<file path="config.mk">
export PLATFORM = asap7
export DESIGN_NAME = spi_transaction_arbiter
export DESIGN_NICKNAME = d
export VERILOG_FILES = /design/src/rtl/spi_arb_pkg.sv /design/src/rtl/rr_select.sv /design/src/rtl/spi_transaction_arbiter.sv
export SDC_FILE = /design/constraint.sdc
export NUM_CORES = 1
export LEC_CHECK = 0
export ABC_CLOCK_PERIOD_IN_PS = 340
export BUFFER_PORTS_ARGS = -buffer_cell BUFx3_ASAP7_75t_R
export CAP_MARGIN = 20
export CORE_ASPECT_RATIO = 1.1
export CORE_MARGIN = 0.5
export CORE_UTILIZATION = 50
export CORNER = BC
export CTS_BUF_LIST = BUFx4_ASAP7_75t_R BUFx8_ASAP7_75t_R BUFx16f_ASAP7_75t_R
export CTS_CLUSTER_SIZE = 12
export DETAILED_ROUTE_END_ITERATION = 8
export PLACE_DENSITY = 0.92
export SETUP_SLACK_MARGIN = 5.0
export SYNTH_ARGS = -nofsm -noshare
export SYNTH_HDL_FRONTEND = slang
export SYNTH_SLANG_ARGS = --single-unit
</file>
<file path="constraint.sdc">
# times in ps, capacitances in fF
create_clock -name clk -period 340 [get_ports clk]
set_input_delay 17 -clock clk [delete_from_list [all_inputs] [get_ports clk]]
set_output_delay 17 -clock clk [all_outputs]
set_load 5 [all_outputs]
</file>
<file path="src/rtl/spi_arb_pkg.sv">
// ============================================================================
// spi_arb_pkg : shared types and helpers for the SPI transaction arbiter
// Revision    : 1.0 - initial release
// ============================================================================
`default_nettype none

package spi_arb_pkg;

  typedef enum logic [1:0] {
    IDLE  = 2'd0,
    START = 2'd1,
    WAIT  = 2'd2,
    DONE  = 2'd3
  } arb_state_t;

  localparam int DEFAULT_DATA_WIDTH = 32;

  function automatic int timeout_cnt_width(input int timeout_cycles);
    return $clog2(timeout_cycles + 1);
  endfunction

endpackage

`default_nettype wire

</file>
<file path="src/rtl/rr_select.sv">
// ============================================================================
// rr_select : combinational round-robin picker, search begins at last_owner+1
// Revision  : 1.0 - initial release
// ============================================================================
`default_nettype none

module rr_select #(
  parameter int NUM_REQ = 2,
  parameter int IDX_W   = 1
) (
  input  logic [NUM_REQ-1:0] req,
  input  logic [IDX_W-1:0]   last_owner,
  output logic [NUM_REQ-1:0] winner,
  output logic               valid
);

  int cand;

  // Offsets are visited in priority order; the first requesting slot wins.
  always_comb begin
    winner = '0;
    valid  = 1'b0;
    cand   = 0;
    for (int off = 1; off <= NUM_REQ; off++) begin
      cand = int'(last_owner) + off;
      if (cand >= NUM_REQ) cand = cand - NUM_REQ;
      for (int i = 0; i < NUM_REQ; i++) begin
        if (!valid && req[i] && (cand == i)) begin
          winner[i] = 1'b1;
          valid     = 1'b1;
        end
      end
    end
  end

endmodule

`default_nettype wire

</file>
<file path="src/rtl/spi_transaction_arbiter.sv">
// ============================================================================
// spi_transaction_arbiter : round-robin sharing of one serial-out engine
// Optional watchdog enabled by macro SPI_ARB_TIMEOUT_EN (adds timeout_err)
// Revision : 1.0 - initial release
// ============================================================================
`default_nettype none

module spi_transaction_arbiter
  import spi_arb_pkg::*;
#(
  parameter int NUM_REQ        = 2,
  parameter int DATA_WIDTH     = DEFAULT_DATA_WIDTH,
  parameter int TIMEOUT_CYCLES = 4096
) (
  input  logic                          clk,
  input  logic                          reset,
  input  logic [NUM_REQ-1:0]            req,
  input  logic [NUM_REQ*DATA_WIDTH-1:0] req_data,
  output logic [NUM_REQ-1:0]            grant,
  output logic [NUM_REQ-1:0]            req_done,
  output logic                          serial_start,
  output logic [DATA_WIDTH-1:0]         serial_data,
  input  logic                          serial_done,
  output logic                          busy
`ifdef SPI_ARB_TIMEOUT_EN
  , output logic                        timeout_err
`endif
);

  localparam int IDX_W = $clog2(NUM_REQ);

  if (NUM_REQ < 2 || NUM_REQ > 8 || TIMEOUT_CYCLES < 1) begin : g_param_check
    $error("spi_transaction_arbiter: NUM_REQ must be 2..8 and TIMEOUT_CYCLES >= 1");
  end

  arb_state_t                state;
  logic [IDX_W-1:0]          last_owner;
  logic [IDX_W-1:0]          owner_idx;
  logic [NUM_REQ-1:0]        winner;
  logic                      win_valid;
  logic [DATA_WIDTH-1:0]     win_data;

`ifdef SPI_ARB_TIMEOUT_EN
  localparam int CNT_W = timeout_cnt_width(TIMEOUT_CYCLES);
  logic [CNT_W-1:0] wd_cnt;
`endif

  rr_select #(
    .NUM_REQ (NUM_REQ),
    .IDX_W   (IDX_W)
  ) u_rr_select (
    .req        (req),
    .last_owner (last_owner),
    .winner     (winner),
    .valid      (win_valid)
  );

  always_comb begin
    win_data  = '0;
    owner_idx = '0;
    for (int i = 0; i < NUM_REQ; i++) begin
      if (winner[i]) win_data = req_data[i*DATA_WIDTH +: DATA_WIDTH];
      if (grant[i])  owner_idx = IDX_W'(i);
    end
  end

  always_ff @(posedge clk or posedge reset) begin
    if (reset) begin
      state        <= IDLE;
      last_owner   <= IDX_W'(NUM_REQ - 1);
      grant        <= '0;
      req_done     <= '0;
      serial_start <= 1'b0;
      serial_data  <= '0;
      busy         <= 1'b0;
`ifdef SPI_ARB_TIMEOUT_EN
      wd_cnt       <= '0;
      timeout_err  <= 1'b0;
`endif
    end else begin
      serial_start <= 1'b0;
      req_done     <= '0;
      case (state)
        IDLE: begin
          if (win_valid) begin
            grant        <= winner;
            serial_data  <= win_data;
            busy         <= 1'b1;
            serial_start <= 1'b1;
            state        <= START;
          end
        end
        START: begin
`ifdef SPI_ARB_TIMEOUT_EN
          wd_cnt <= '0;
`endif
          state <= WAIT;
        end
        WAIT: begin
          // Completion is reported to the owner even if it has dropped req.
          if (serial_done) begin
            req_done <= grant;
            state    <= DONE;
          end
`ifdef SPI_ARB_TIMEOUT_EN
          else if (wd_cnt == CNT_W'(TIMEOUT_CYCLES - 1)) begin
            req_done    <= grant;
            timeout_err <= 1'b1;
            state       <= DONE;
          end else begin
            wd_cnt <= wd_cnt + 1'b1;
          end
`endif
        end
        DONE: begin
          last_owner <= owner_idx;
          grant      <= '0;
          busy       <= 1'b0;
          state      <= IDLE;
        end
        default: state <= IDLE;
      endcase
    end
  end

endmodule

`default_nettype wire

</file>
# Yosys cells after proc, flatten, opt, wreduce, memory -nomap -nowiden
# Index checks and enable logic that the tools add are counted.
word_totals:
  register_bits: 41
  word_cells: 60
  out_inout_bits: 38
  input_bits: 69
op_classes:
  n_eq_ne: 7
  n_reduce_logical: 17
  add_sub_neg: 4
  order_cmp: 2
  n_mux: 23
op_table:
  columns: ["cell", "n"]
  rows:
  - ["$mux W32", 4]
  - ["$eq A32 B2 Y1 const B", 2]
  - ["$ge A32 B3 Y1 const B", 2]
  - ["$logic_not A32 Y1", 2]
  - ["$sub A32 B3 Y32 const B", 2]
  - ["$mux W1", 11]
  - ["$mux W2", 5]
  - ["$pmux W2 S4", 1]
  - ["$logic_and A1 B1 Y1", 7]
  - ["$reduce_and A2 Y1", 3]
  - ["$eq A2 B2 Y1 const B", 2]
  - ["$pmux W2 S2", 1]
  - ["$add A1 B2 Y3 const B", 1]
  - ["$logic_not A1 Y1", 3]
  - ["$add A1 B1 Y2 const B", 1]
  - ["$eq A2 B1 Y1 const B", 1]
  - ["$logic_not A2 Y1", 1]
  - ["$ne A2 B1 Y1 const B", 1]
  - ["$ne A2 B2 Y1 const B", 1]
  - ["$pmux W1 S2", 1]
  - ["$reduce_bool A2 Y1", 1]

# Logic depth before layout (Yosys ltp)
# Gate-level depths: netlist of run 1.
logic_depth:
  ltp_word: 20
  depth_mapped: 5
  mapped_depth_nobuf: 5

# Modules after synthesis
# From an unflattened synthesis of run 1, not the netlist that was laid out.
unflattened:
  hier_cells: 255
  hier_area_um2: 34.700
by_module_without_submodules:
  columns: ["mod", "n_inst", "seq_area_each_um2", "area_each_um2", "cells_each"]
  rows:
  - ["spi_transaction_arbiter", 1, 15.542, 34.307, 251]
  - ["rr_select", 1, 0.000, 0.394, 4]

# Worst setup path before layout of run 1
# Ideal clock, no wire load.
synth_timing:
  path_type: "register to register"
  start: "reg state[1]"
  end: "reg serial_data[8]"
  path_buffers: 1
  required_time_ps: 334.1
  path_stages_with_launch: 5
  setup_time_ps: 5.9
  path_slack_ps: 177.0
  synth_period_minus_slack_ps: 163.0
  arrival_time_ps: 157.1
  cell_sequence: "DFFASRHQNx1 > AND2x4 > OA211x2 > BUFx6f > AO222x2"
synth_between:
  elab_chain_cells: 2
synth_lines:
  columns: ["item", "line_no", "source"]
  rows:
  - ["from (decl)", "spi_transaction_arbiter.sv:36", "arb_state_t state;"]
  - ["from (signal assigned)", "spi_transaction_arbiter.sv:69", "state <= IDLE;"]
  - ["from (signal assigned)", "spi_transaction_arbiter.sv:90", "state <= START;"]
  - ["from (signal assigned)", "spi_transaction_arbiter.sv:97", "state <= WAIT;"]
  - ["$logic_not A2 Y1", "spi_transaction_arbiter.sv:83", "case (state)"]
  - ["$reduce_and A2 Y1 (no source line)", null, null]
  - ["to (signal assigned)", "spi_transaction_arbiter.sv:87", "serial_data <= win_data;"]
  - ["to (decl)", "spi_transaction_arbiter.sv:22", "output logic [DATA_WIDTH-1:0] serial_data,"]
# Every way passes these cells.
# A chain may end at the register's enable or synchronous reset.

# Worst setup path in the final report of run 1
layout_timing:
  start: "reg state[0]"
  end: "reg serial_data[23]"
# Same word-level chain as after synthesis.

==> results of run 1 <==
==> what timing repair did <==
| item | CTS | global route |
|---|---|---|
| gates resized for setup | 0 | 0 |
| hold buffers | 65 | 0 |
| endpoints found under the hold margin | 35 | 0 |
==> critical path, stage by stage (launching register included) <==
cell         delay, ps
DFFASRHQNx1         59
AND2x4              22
AND3x1              83
AO222x2             39
BUFx2               14
==> routing by layer <==
metal / wire length [um] / up-vias
M1: - / 896
M2: 189 / 1244
M3: 366 / 211
M4: 75 / 66
M5: 44 / 0
M6: 0 / 0
M7: 0 / -
==> report_power, final <==
part / internal (mW) / switching (mW)
logic: 0.350 / 0.321
clock network: 0.0442 / 0.0580
registers: 0.298 / 0.0425
==> per-stage QoR <==
stage | total power [mW] | instances | cell area [um2] | worst slack [ps] | util
global route | 1.14 | 409 | 43.1 | 93.0 | 0.869
finish | 1.11 | 409 | 43.1 | 100 | 0.869
CTS | 1.11 | 409 | 43.1 | 104 | 0.869
floorplan | 0.746 | 185 | 27.7 | 177 | -
detailed placement | 0.904 | 336 | 37.6 | 121 | 0.759
global placement | 0.896 | 336 | 37.6 | 124 | 0.759
==> area by class of cell <==
cell class,instances,area [um2]
sequential,41,15.5
timing repair buffer,172,14.1
multi-input combinational,50,7.49
fill,194,6.49
inverter,43,1.88
tie,41,1.79
tap,54,1.57
clock buffer,6,0.612
clock inverter,2,0.117
==> kinds of logic after synthesis <==
| logic type | count (synthesis) | share of synthesized area |
|---|---|---|
| simple gates | 10 | 0.0360 |
| other cells | 1 | 0.00169 |
| compound gates | 39 | 0.247 |
| xor+xnor | 1 | 0.00619 |
| flops | 41 | 0.600 |
| buf+inv | 53 | 0.109 |
==> sequential cells by signal (all words and copies together), names as in the netlist <==
name / flops
last_owner: 1
busy: 1
state: 2
req_done: 2
serial_start: 1
grant: 2
serial_data: 32
==> how the worst max path moves through the flow <==
| stage | startpoint | endpoint | slack (ps) | cells past startpoint |
|---|---|---|---|---|
| final | state[0] | serial_data[23] | 100 | 4 |
| after global routing | state[0] | serial_data[23] | 93 | 4 |
| after CTS | state[0] | serial_data[23] | 104 | 4 |
| after detailed placement | state[0] | serial_data[23] | 121 | 3 |
| after global placement | state[0] | serial_data[25] | 124 | 3 |
| after floorplan | state[1] | serial_data[8] | 177 | 4 |
==> placed cells by master (no fill, tap or decap), drive strengths merged <==
cell / count
BUF: 178
INV: 45
DFFASRHQN: 41
TIEHI: 41
AO222: 32
NOR2: 5
OAI21: 2
NAND2: 2
AND2: 1
OA211: 1
AND3: 1
OA21: 1
AOI21: 1
XOR2: 1
OR3: 1
AO21: 1
OA22: 1
==> out/results.txt, run 1 <==
Worst Hold End: serial_data[17]
Final Max Slew Viols: 0
Fin Hold WS: 1.98 ps
DRC viols: 0
Syn. warnings: 1
Top-area cell type share of the netlist area: 0.600
Worst-skew pair later-pin latency: 42 ps
Final TNS setup: 0 ps
Post-synthesis cell area: 25.9 um2
Post-synth top flop: DFFASRHQNx1
Vias/cell: 5.91
Synth area leaders: DFFASRHQNx1, AO222x2, INVx1, BUFx2, BUFx6f
R2r startpoint: state[0]
Yosys cell types: 18
Final worst-path cycle share: 0.705
TritonCTS clock tree: built
Die Area: 67.2 um2
Post-Synthesis Cells: 145
Most instantiated cells after synthesis: INVx1, DFFASRHQNx1, AO222x2
M2 Use GR: 0.254
Reg clk slew, reported paths: 19 ps
Leak pwr: 19.6 nW
Die Wd: 7.86 um
Largest net degree at the start of global routing: 37
Sink Count: 41
DRT Pass-1 Iters: 4
Iteration-0 DRC count of the detailed router: 47
Post-DP HPWL: 439 um
Share of cells above drive strength 1: 0.611
Total track usage: 0.129
Worst Reg-to-Reg Cells: 4
Root Buffer Master: BUFx4
M4 Use GR: 0.0393
P per Cell Area: 25800 mW/mm2
Die Y: 8.55 um
Arrival @ worst endpoint: 268 ps
Crit. End Element: register
Critical path type: register to register
RePlAce Congestion: 0.529
Maxcap violations: 0
TritonCTS Buffers: 5
Min-delay src: req_data[49]
Remaining Overflow, GRT: 0
Area grow syn2layout: 66.4%
CP Launch Type: register
GRT Max-Usage Layer: M3
Top-count cell post-synth: INVx1
Final nets: 423
Setup Fix Bufs, Post-CTS: 0
Reg2reg end: serial_data[23]
Fraction of the yosys area taken by sequential cells: 0.600
Asr flop ratio synth: 1.00
Slew @ Worst Pin: 175 ps
Vias in the first global route: 2445
Worst VDD drop: 5550 uV
Largest area contributor in the netlist: DFFASRHQNx1
R2R setup slack: 100 ps
Crit-path max FO: 33
Hold-critical path depth: 3
Hold Fails Final Rpt: 0
Wire length per cell: 1.65 um
First-pass GRT wire length: 1.06 mm
Fmax: 4170 MHz
Ports: 107
Clock buffer depth: 2
Via count: 2417
Site Rows: 27
H-tree levels: 2
Clock Skew: 2.75 ps
Seq cells post-synth: 41
ANT nets after route: 0
Buffers on Ports: 106
Hold WC Path Type: input port to register
Starting density of the core: 0.522
Core area: 49.6 um2
Final WL: 675 um
Slew HR: 0.452
Mean Syn Cell Area: 0.179 um2
Status: completed
Critical path required time: 368 ps
Antenna Cells: 0
Minimum clock period: 240 ps
M3 Track Usage GR: 0.288
Final setup vio count: 0
RSZ-0062 raised after global routing: false
Note: power is estimated with default switching activity, not from simulation.
==> run 2: changes to the inputs <==
--- a/config.mk
+++ b/config.mk
@@ -5,17 +5,17 @@
 export SDC_FILE = /design/constraint.sdc
 export NUM_CORES = 1
 export LEC_CHECK = 0
-export ABC_CLOCK_PERIOD_IN_PS = 340
+export ABC_CLOCK_PERIOD_IN_PS = 230
 export BUFFER_PORTS_ARGS = -buffer_cell BUFx3_ASAP7_75t_R
 export CAP_MARGIN = 20
 export CORE_ASPECT_RATIO = 1.1
 export CORE_MARGIN = 0.5
-export CORE_UTILIZATION = 50
+export CORE_UTILIZATION = 46
 export CORNER = BC
 export CTS_BUF_LIST = BUFx4_ASAP7_75t_R BUFx8_ASAP7_75t_R BUFx16f_ASAP7_75t_R
 export CTS_CLUSTER_SIZE = 12
 export DETAILED_ROUTE_END_ITERATION = 8
-export PLACE_DENSITY = 0.92
+export PLACE_DENSITY = 0.86
 export SETUP_SLACK_MARGIN = 5.0
 export SYNTH_ARGS = -nofsm -noshare
 export SYNTH_HDL_FRONTEND = slang
==> constraint.sdc (replaced) <==
# times in ps, capacitances in fF
create_clock -name clk -period 230 [get_ports clk]
set_input_delay 11.5 -clock clk [delete_from_list [all_inputs] [get_ports clk]]
set_output_delay 11.5 -clock clk [all_outputs]
set_load 5 [all_outputs]
==> out/results.txt, run 2 (synthesis gave the netlist of run 1 again) <==
Status: completed (unchanged)
Core area: 55.4 um2 (was 49.6 um2)
Number of flip-flops in the largest register: 32 (unchanged)
Vias in the first global route: 2634 (was 2445)
Slew @ Worst Pin: 133 ps (was 175 ps)
Remaining Overflow, GRT: 0 (unchanged)
Hold Fails Final Rpt: 0 (unchanged)
Clock network power share: 0.104 (was 0.092)
Crit-path max FO: 33 (unchanged)
# resized after CTS: 0 (unchanged)
Wire length per cell: 1.67 um (was 1.65 um)
Root Buffer Master: BUFx4 (unchanged)
Final worst-path cycle share: 0.943 (was 0.705)
Reg clk slew, reported paths: 17 ps (was 19 ps)
Sink Count: 41 (unchanged)
Die Area: 72.3 um2 (was 67.2 um2)
Maxcap violations: 0 (unchanged)
Slew HR: 0.584 (was 0.452)
P per Cell Area: 35300 mW/mm2 (was 25800 mW/mm2)
Setup Fix Bufs, Post-CTS: 0 (unchanged)
Psw: 0.642 mW (was 0.422 mW)
Die Y: 8.87 um (was 8.55 um)
Arrival @ worst endpoint: 256 ps (was 268 ps)
Buffers on Ports: 106 (unchanged)
Site Rows: 29 (was 27)
Total track usage: 0.128 (was 0.129)
FF/Latch Area: 15.5 um2 (unchanged)
Most common cell after layout, fill and taps aside: BUFx2 (was BUFx3)
First-pass GRT wire length: 1.15 mm (was 1.06 mm)
RSZ-0062 raised after global routing: false (unchanged)
Fillcell total: 192 (was 194)
H-tree levels: 2 (unchanged)
Starting density of the core: 0.468 (was 0.522)
TritonCTS Buffers: 5 (unchanged)
DRT Pass-1 Iters: 4 (unchanged)
Minimum clock period: 217 ps (was 240 ps)
DRC viols: 0 (unchanged)
Post-DP HPWL: 425 um (was 439 um)
Final Power: 1.71 mW (was 1.11 mW)
Final TNS setup: 0 ps (unchanged)
Area grow syn2layout: 87.0% (was 66.4%)
Sw Share: 0.375 (was 0.379)
Via count: 2847 (was 2417)
Cell-internal power: 1.07 mW (was 0.692 mW)
Antenna Cells: 0 (unchanged)
TritonCTS clock tree: built (unchanged)
Worst-skew pair later-pin latency: 42 ps (about the same)
Largest net degree at the start of global routing: 34 (was 37)
RePlAce Congestion: 0.518 (was 0.529)
Share of cells above drive strength 1: 0.673 (was 0.611)
Final WL: 803 um (was 675 um)
Clock buffer depth: 2 (unchanged)
Final setup vio count: 0 (unchanged)
Final Max Slew Viols: 0 (unchanged)
Sequential Power Share: 0.294 (was 0.306)
Clock Skew: 2.39 ps (was 2.75 ps)
Final nets: 490 (was 423)
CP Launch Type: register (unchanged)
Vias/cell: 5.93 (was 5.91)
Worst VDD drop: 7150 uV (was 5550 uV)
Leak pwr: 23.0 nW (was 19.6 nW)
Most frequent cells in the layout: BUFx2, BUFx3, INVx1, DFFASRHQNx1, TIEHIx1 (was BUFx3, BUFx2, INVx1, DFFASRHQNx1, TIEHIx1)
Crit. End Element: register (unchanged)
Iteration-0 DRC count of the detailed router: 77 (was 47)
Critical path required time: 269 ps (was 368 ps)
ANT nets after route: 0 (unchanged)
Biggest register: serial_data (unchanged)
Critical path type: register to register (unchanged)
Die Wd: 8.16 um (was 7.86 um)
Hold WC Path Type: input port to register (unchanged)
Area of the multi-input gates: 7.49 um2 (unchanged)
Fmax: 4610 MHz (was 4170 MHz)
Power share of the combinational group: 0.602 (was 0.603)
Ports: 107 (unchanged)
## run 2: changes by cell type in the layout (fill, tap and decap cells not counted), sizes merged
| cell | change |
|---|---|
| BUF | +68 |
| INV | -1 |
## run 2: what timing repair did
| action | CTS | global route |
|---|---|---|
| hold endpoints to repair | 53 | 29 |
| endpoints found under the setup margin | 0 | 0 |
| hold buffers | 101 | 29 |
## run 2: worst max-delay path: stages, from the launching register on
cell         delay, ps
DFFASRHQNx1         60
AND2x4              24
OA211x2             49
AO222x2             47
BUFx2               15
## run 2: cell type report
| class | count | area share |
|---|---|---|
| Clock buffer | 7 | 0.0178 |
| Clock inverter | 1 | 0.00120 |
| Inverter | 43 | 0.0388 |
| Multi-Input combinational cell | 50 | 0.155 |
| Sequential cell | 41 | 0.321 |
| Tap cell | 58 | 0.0349 |
| Tie cell | 41 | 0.0370 |
| Timing Repair Buffer | 239 | 0.395 |
## run 2: path summary, 6_finish.rpt
check	from	to	slack, ps	depth (start not counted)
max	state[1]	serial_data[13]	13	4
min	serial_done	state[0]	5	5
max reg2reg	state[1]	serial_data[13]	13	4
min reg2reg	busy	busy	42	1
max in group asynchronous	reset	serial_data[11]	152	4
min in group asynchronous	reset	state[1]	9	3
## run 2: power groups by stage
stage	Sequential, mW	Combinational [mW]	Clock [mW]
floorplan	0.500	0.602	0
global placement	0.505	0.824	0
detailed placement	0.507	0.830	0
global route	0.508	1.06	0.186
CTS	0.501	0.997	0.179
finish	0.503	1.03	0.178
## run 2: layer usage
| metal | GRT usage | wire [um] | vias up |
|---|---|---|---|
| M5 | 0.0544 | 48 | 0 |
| M3 | 0.276 | 421 | 293 |
| M2 | 0.242 | 222 | 1458 |
| M4 | 0.0543 | 109 | 66 |
| M1 | - | - | 1030 |
| M7 | 0 | 0 | - |
| M6 | 0 | 0 | 0 |
## run 2: metrics by stage
step | setup slack [ps] | hold slack [ps] | std cells | cell area, um2 | utilization
after floorplan | 67.0 | 17.5 | 185 | 27.7 | -
after global placement | 46.0 | 28.3 | 342 | 38.1 | 0.687
after detailed placement | 44.5 | 28.7 | 342 | 38.1 | 0.687
after CTS | 29.5 | -3.25 | 451 | 46.3 | 0.837
after global routing | 15.5 | 6.46 | 480 | 48.4 | 0.875
final | 13.0 | 5.11 | 480 | 48.4 | 0.875
==> run 3: changes to the inputs <==
--- a/config.mk
+++ b/config.mk
@@ -8,14 +8,16 @@
 export ABC_CLOCK_PERIOD_IN_PS = 230
 export BUFFER_PORTS_ARGS = -buffer_cell BUFx3_ASAP7_75t_R
 export CAP_MARGIN = 20
+export CELL_PAD_IN_SITES_DETAIL_PLACEMENT = 1
+export CELL_PAD_IN_SITES_GLOBAL_PLACEMENT = 1
 export CORE_ASPECT_RATIO = 1.1
 export CORE_MARGIN = 0.5
-export CORE_UTILIZATION = 46
+export CORE_UTILIZATION = 36
 export CORNER = BC
 export CTS_BUF_LIST = BUFx4_ASAP7_75t_R BUFx8_ASAP7_75t_R BUFx16f_ASAP7_75t_R
 export CTS_CLUSTER_SIZE = 12
 export DETAILED_ROUTE_END_ITERATION = 8
-export PLACE_DENSITY = 0.86
+export PLACE_DENSITY = 0.87
 export SETUP_SLACK_MARGIN = 5.0
 export SYNTH_ARGS = -nofsm -noshare
 export SYNTH_HDL_FRONTEND = slang
==> out/results.txt, run 3 (synthesis gave the netlist of run 1 again) <==
Status: completed (unchanged)
Post-DP HPWL: 484 um (was 425 um)
Crit. End Element: register (unchanged)
Final worst-path cycle share: 0.929 (was 0.943)
Pre-CTS setup slack: 41.4 ps (was 44.5 ps)
Clock Skew: 2.72 ps (was 2.39 ps)
Setup Fix Bufs, Post-CTS: 0 (unchanged)
Largest net degree at the start of global routing: 34 (unchanged)
Share of cells above drive strength 1: 0.675 (was 0.673)
Final nets: 492 (was 490)
H-tree levels: 2 (unchanged)
Sink Count: 41 (unchanged)
ANT nets after route: 0 (unchanged)
M4 routed WL: 118 um (was 109 um)
CP Launch Type: register (unchanged)
Crit path cell chain: AND2x4, OA211x2, AO222x2, BUFx2 (unchanged)
Vias/cell: 5.99 (was 5.93)
Critical path type: register to register (unchanged)
DRT Pass-1 Iters: 4 (unchanged)
P per Cell Area: 35900 mW/mm2 (was 35300 mW/mm2)
Core area: 69.5 um2 (was 55.4 um2)
Site Rows: 32 (was 29)
Placed cell area: 38.3 um2 (was 38.1 um2)
Worst-skew pair later-pin latency: 42 ps (about the same)
TritonCTS Buffers: 5 (unchanged)
RePlAce Congestion: 0.537 (was 0.518)
Most common cell after layout, fill and taps aside: BUFx2 (unchanged)
Remaining Overflow, GRT: 0 (unchanged)
Slowest cell delay on critical path: 59 ps (was 60 ps)
Iteration-0 DRC count of the detailed router: 73 (was 77)
Post-route cell area: 48.7 um2 (was 48.4 um2)
Antenna Cells: 0 (unchanged)
Vias in the first global route: 2823 (was 2634)
Fin util: 0.701 (was 0.875)
Buffers on Ports: 106 (unchanged)
Die Wd: 9.09 um (was 8.16 um)
Slowest cell on the critical path: DFFASRHQNx1 (unchanged)
TritonCTS clock tree: built (unchanged)
Fmax: 4680 MHz (was 4610 MHz)
Slew HR: 0.694 (was 0.584)
Leak pwr: 23.0 nW (about the same)
Wire length per cell: 2.20 um (was 1.67 um)
Crit-path max FO: 33 (unchanged)
Final Max Slew Viols: 0 (unchanged)
Reg clk slew, reported paths: 19 ps (was 17 ps)
Biggest register: serial_data (unchanged)
Slew @ Worst Pin: 98.1 ps (was 133 ps)
Clock buffer depth: 2 (unchanged)
DRC viols: 0 (unchanged)
Die Area: 89.9 um2 (was 72.3 um2)
Final TNS setup: 0 ps (unchanged)
RSZ-0062 raised after global routing: false (unchanged)
Most frequent cells in the layout: BUFx2, BUFx3, INVx1, DFFASRHQNx1, TIEHIx1 (unchanged)
Final WL: 1.07 mm (was 803 um)
Ports: 107 (unchanged)
Final Power: 1.75 mW (was 1.71 mW)
Hold WC Path Type: input port to register (unchanged)
Minimum clock period: 214 ps (was 217 ps)
Via count: 2923 (was 2847)
Die Y: 9.90 um (was 8.87 um)
Number of flip-flops in the largest register: 32 (unchanged)
Total track usage: 0.129 (was 0.128)
Critical path required time: 269 ps (about the same)
First-pass GRT wire length: 1.41 mm (was 1.15 mm)
Hold Fails Final Rpt: 0 (unchanged)
Worst VDD drop: 7810 uV (was 7150 uV)
Root Buffer Master: BUFx4 (unchanged)
M2 wire length: 308 um (was 222 um)
Starting density of the core: 0.373 (was 0.468)
Final WS setup: 16.3 ps (was 13.0 ps)
Arrival @ worst endpoint: 253 ps (was 256 ps)
Area grow syn2layout: 88.1% (was 87.0%)
Final setup vio count: 0 (unchanged)
Top Layer Used: M5 (unchanged)
Maxcap violations: 0 (unchanged)
DR WL M3: 580 um (was 421 um)
-- run 3: cell types whose count changed in the layout (fill, tap and decap cells not counted), sizes merged --
| cell | delta |
|---|---|
| BUF | +2 |
-- run 3: report_power, final --
group | switching [mW] | total [mW] | internal (mW) | leakage, nW
Sequential | 0.0663 | 0.506 | 0.440 | 4.65
Combinational | 0.523 | 1.06 | 0.538 | 17.7
Clock | 0.0919 | 0.185 | 0.0926 | 0.718
-- run 3: layout make-up --
class                           instances  area (um2)
Sequential cell                        41        15.5
Tie cell                               41        1.79
Tap cell                               64        1.87
Inverter                               43        1.88
Timing Repair Buffer                  241        19.2
Clock buffer                            7       0.860
Fill cell                             579        20.8
Clock inverter                          1      0.0583
Multi-Input combinational cell         50        7.49
-- run 3: worst max-delay path: cells and delay by family, from the launching register on --
kind	cells	cell delay [ps]
AND/OR/NAND/NOR	1	24
buffers and inverters	1	15
AO/OA/AOI/OAI	2	100
flip-flops	1	59
-- run 3: final timing paths --
check | startpoint | to | slack [ps] | depth (start not counted)
min in group asynchronous | reset | busy | 8 | 4
min reg2reg | busy | busy | 39 | 1
min | serial_done | state[0] | 6 | 5
max | state[1] | serial_data[15] | 16 | 4
max in group asynchronous | reset | serial_data[19] | 159 | 5
max reg2reg | state[1] | serial_data[15] | 16 | 4
-- run 3: stage by stage --
| stage | hold WS [ps] | cells |
|---|---|---|
| floorplan | 17.5 | 185 |
| global placement | 28.2 | 349 |
| detailed placement | 28.3 | 349 |
| CTS | -3.16 | 458 |
| global route | 6.40 | 488 |
| finish | 6.21 | 488 |
-- run 3: timing repair --
action	in CTS	in global routing
hold buffers	101	30
hold endpoints to repair	46	30
resized for setup	0	0
-- run 3: per-layer routing --
| layer | global-route usage | up-vias |
|---|---|---|
| M3 | 0.284 | 275 |
| M7 | 0 | - |
| M5 | 0.0463 | 0 |
| M1 | - | 1034 |
| M6 | 0 | 0 |
| M4 | 0.0399 | 78 |
| M2 | 0.258 | 1536 |
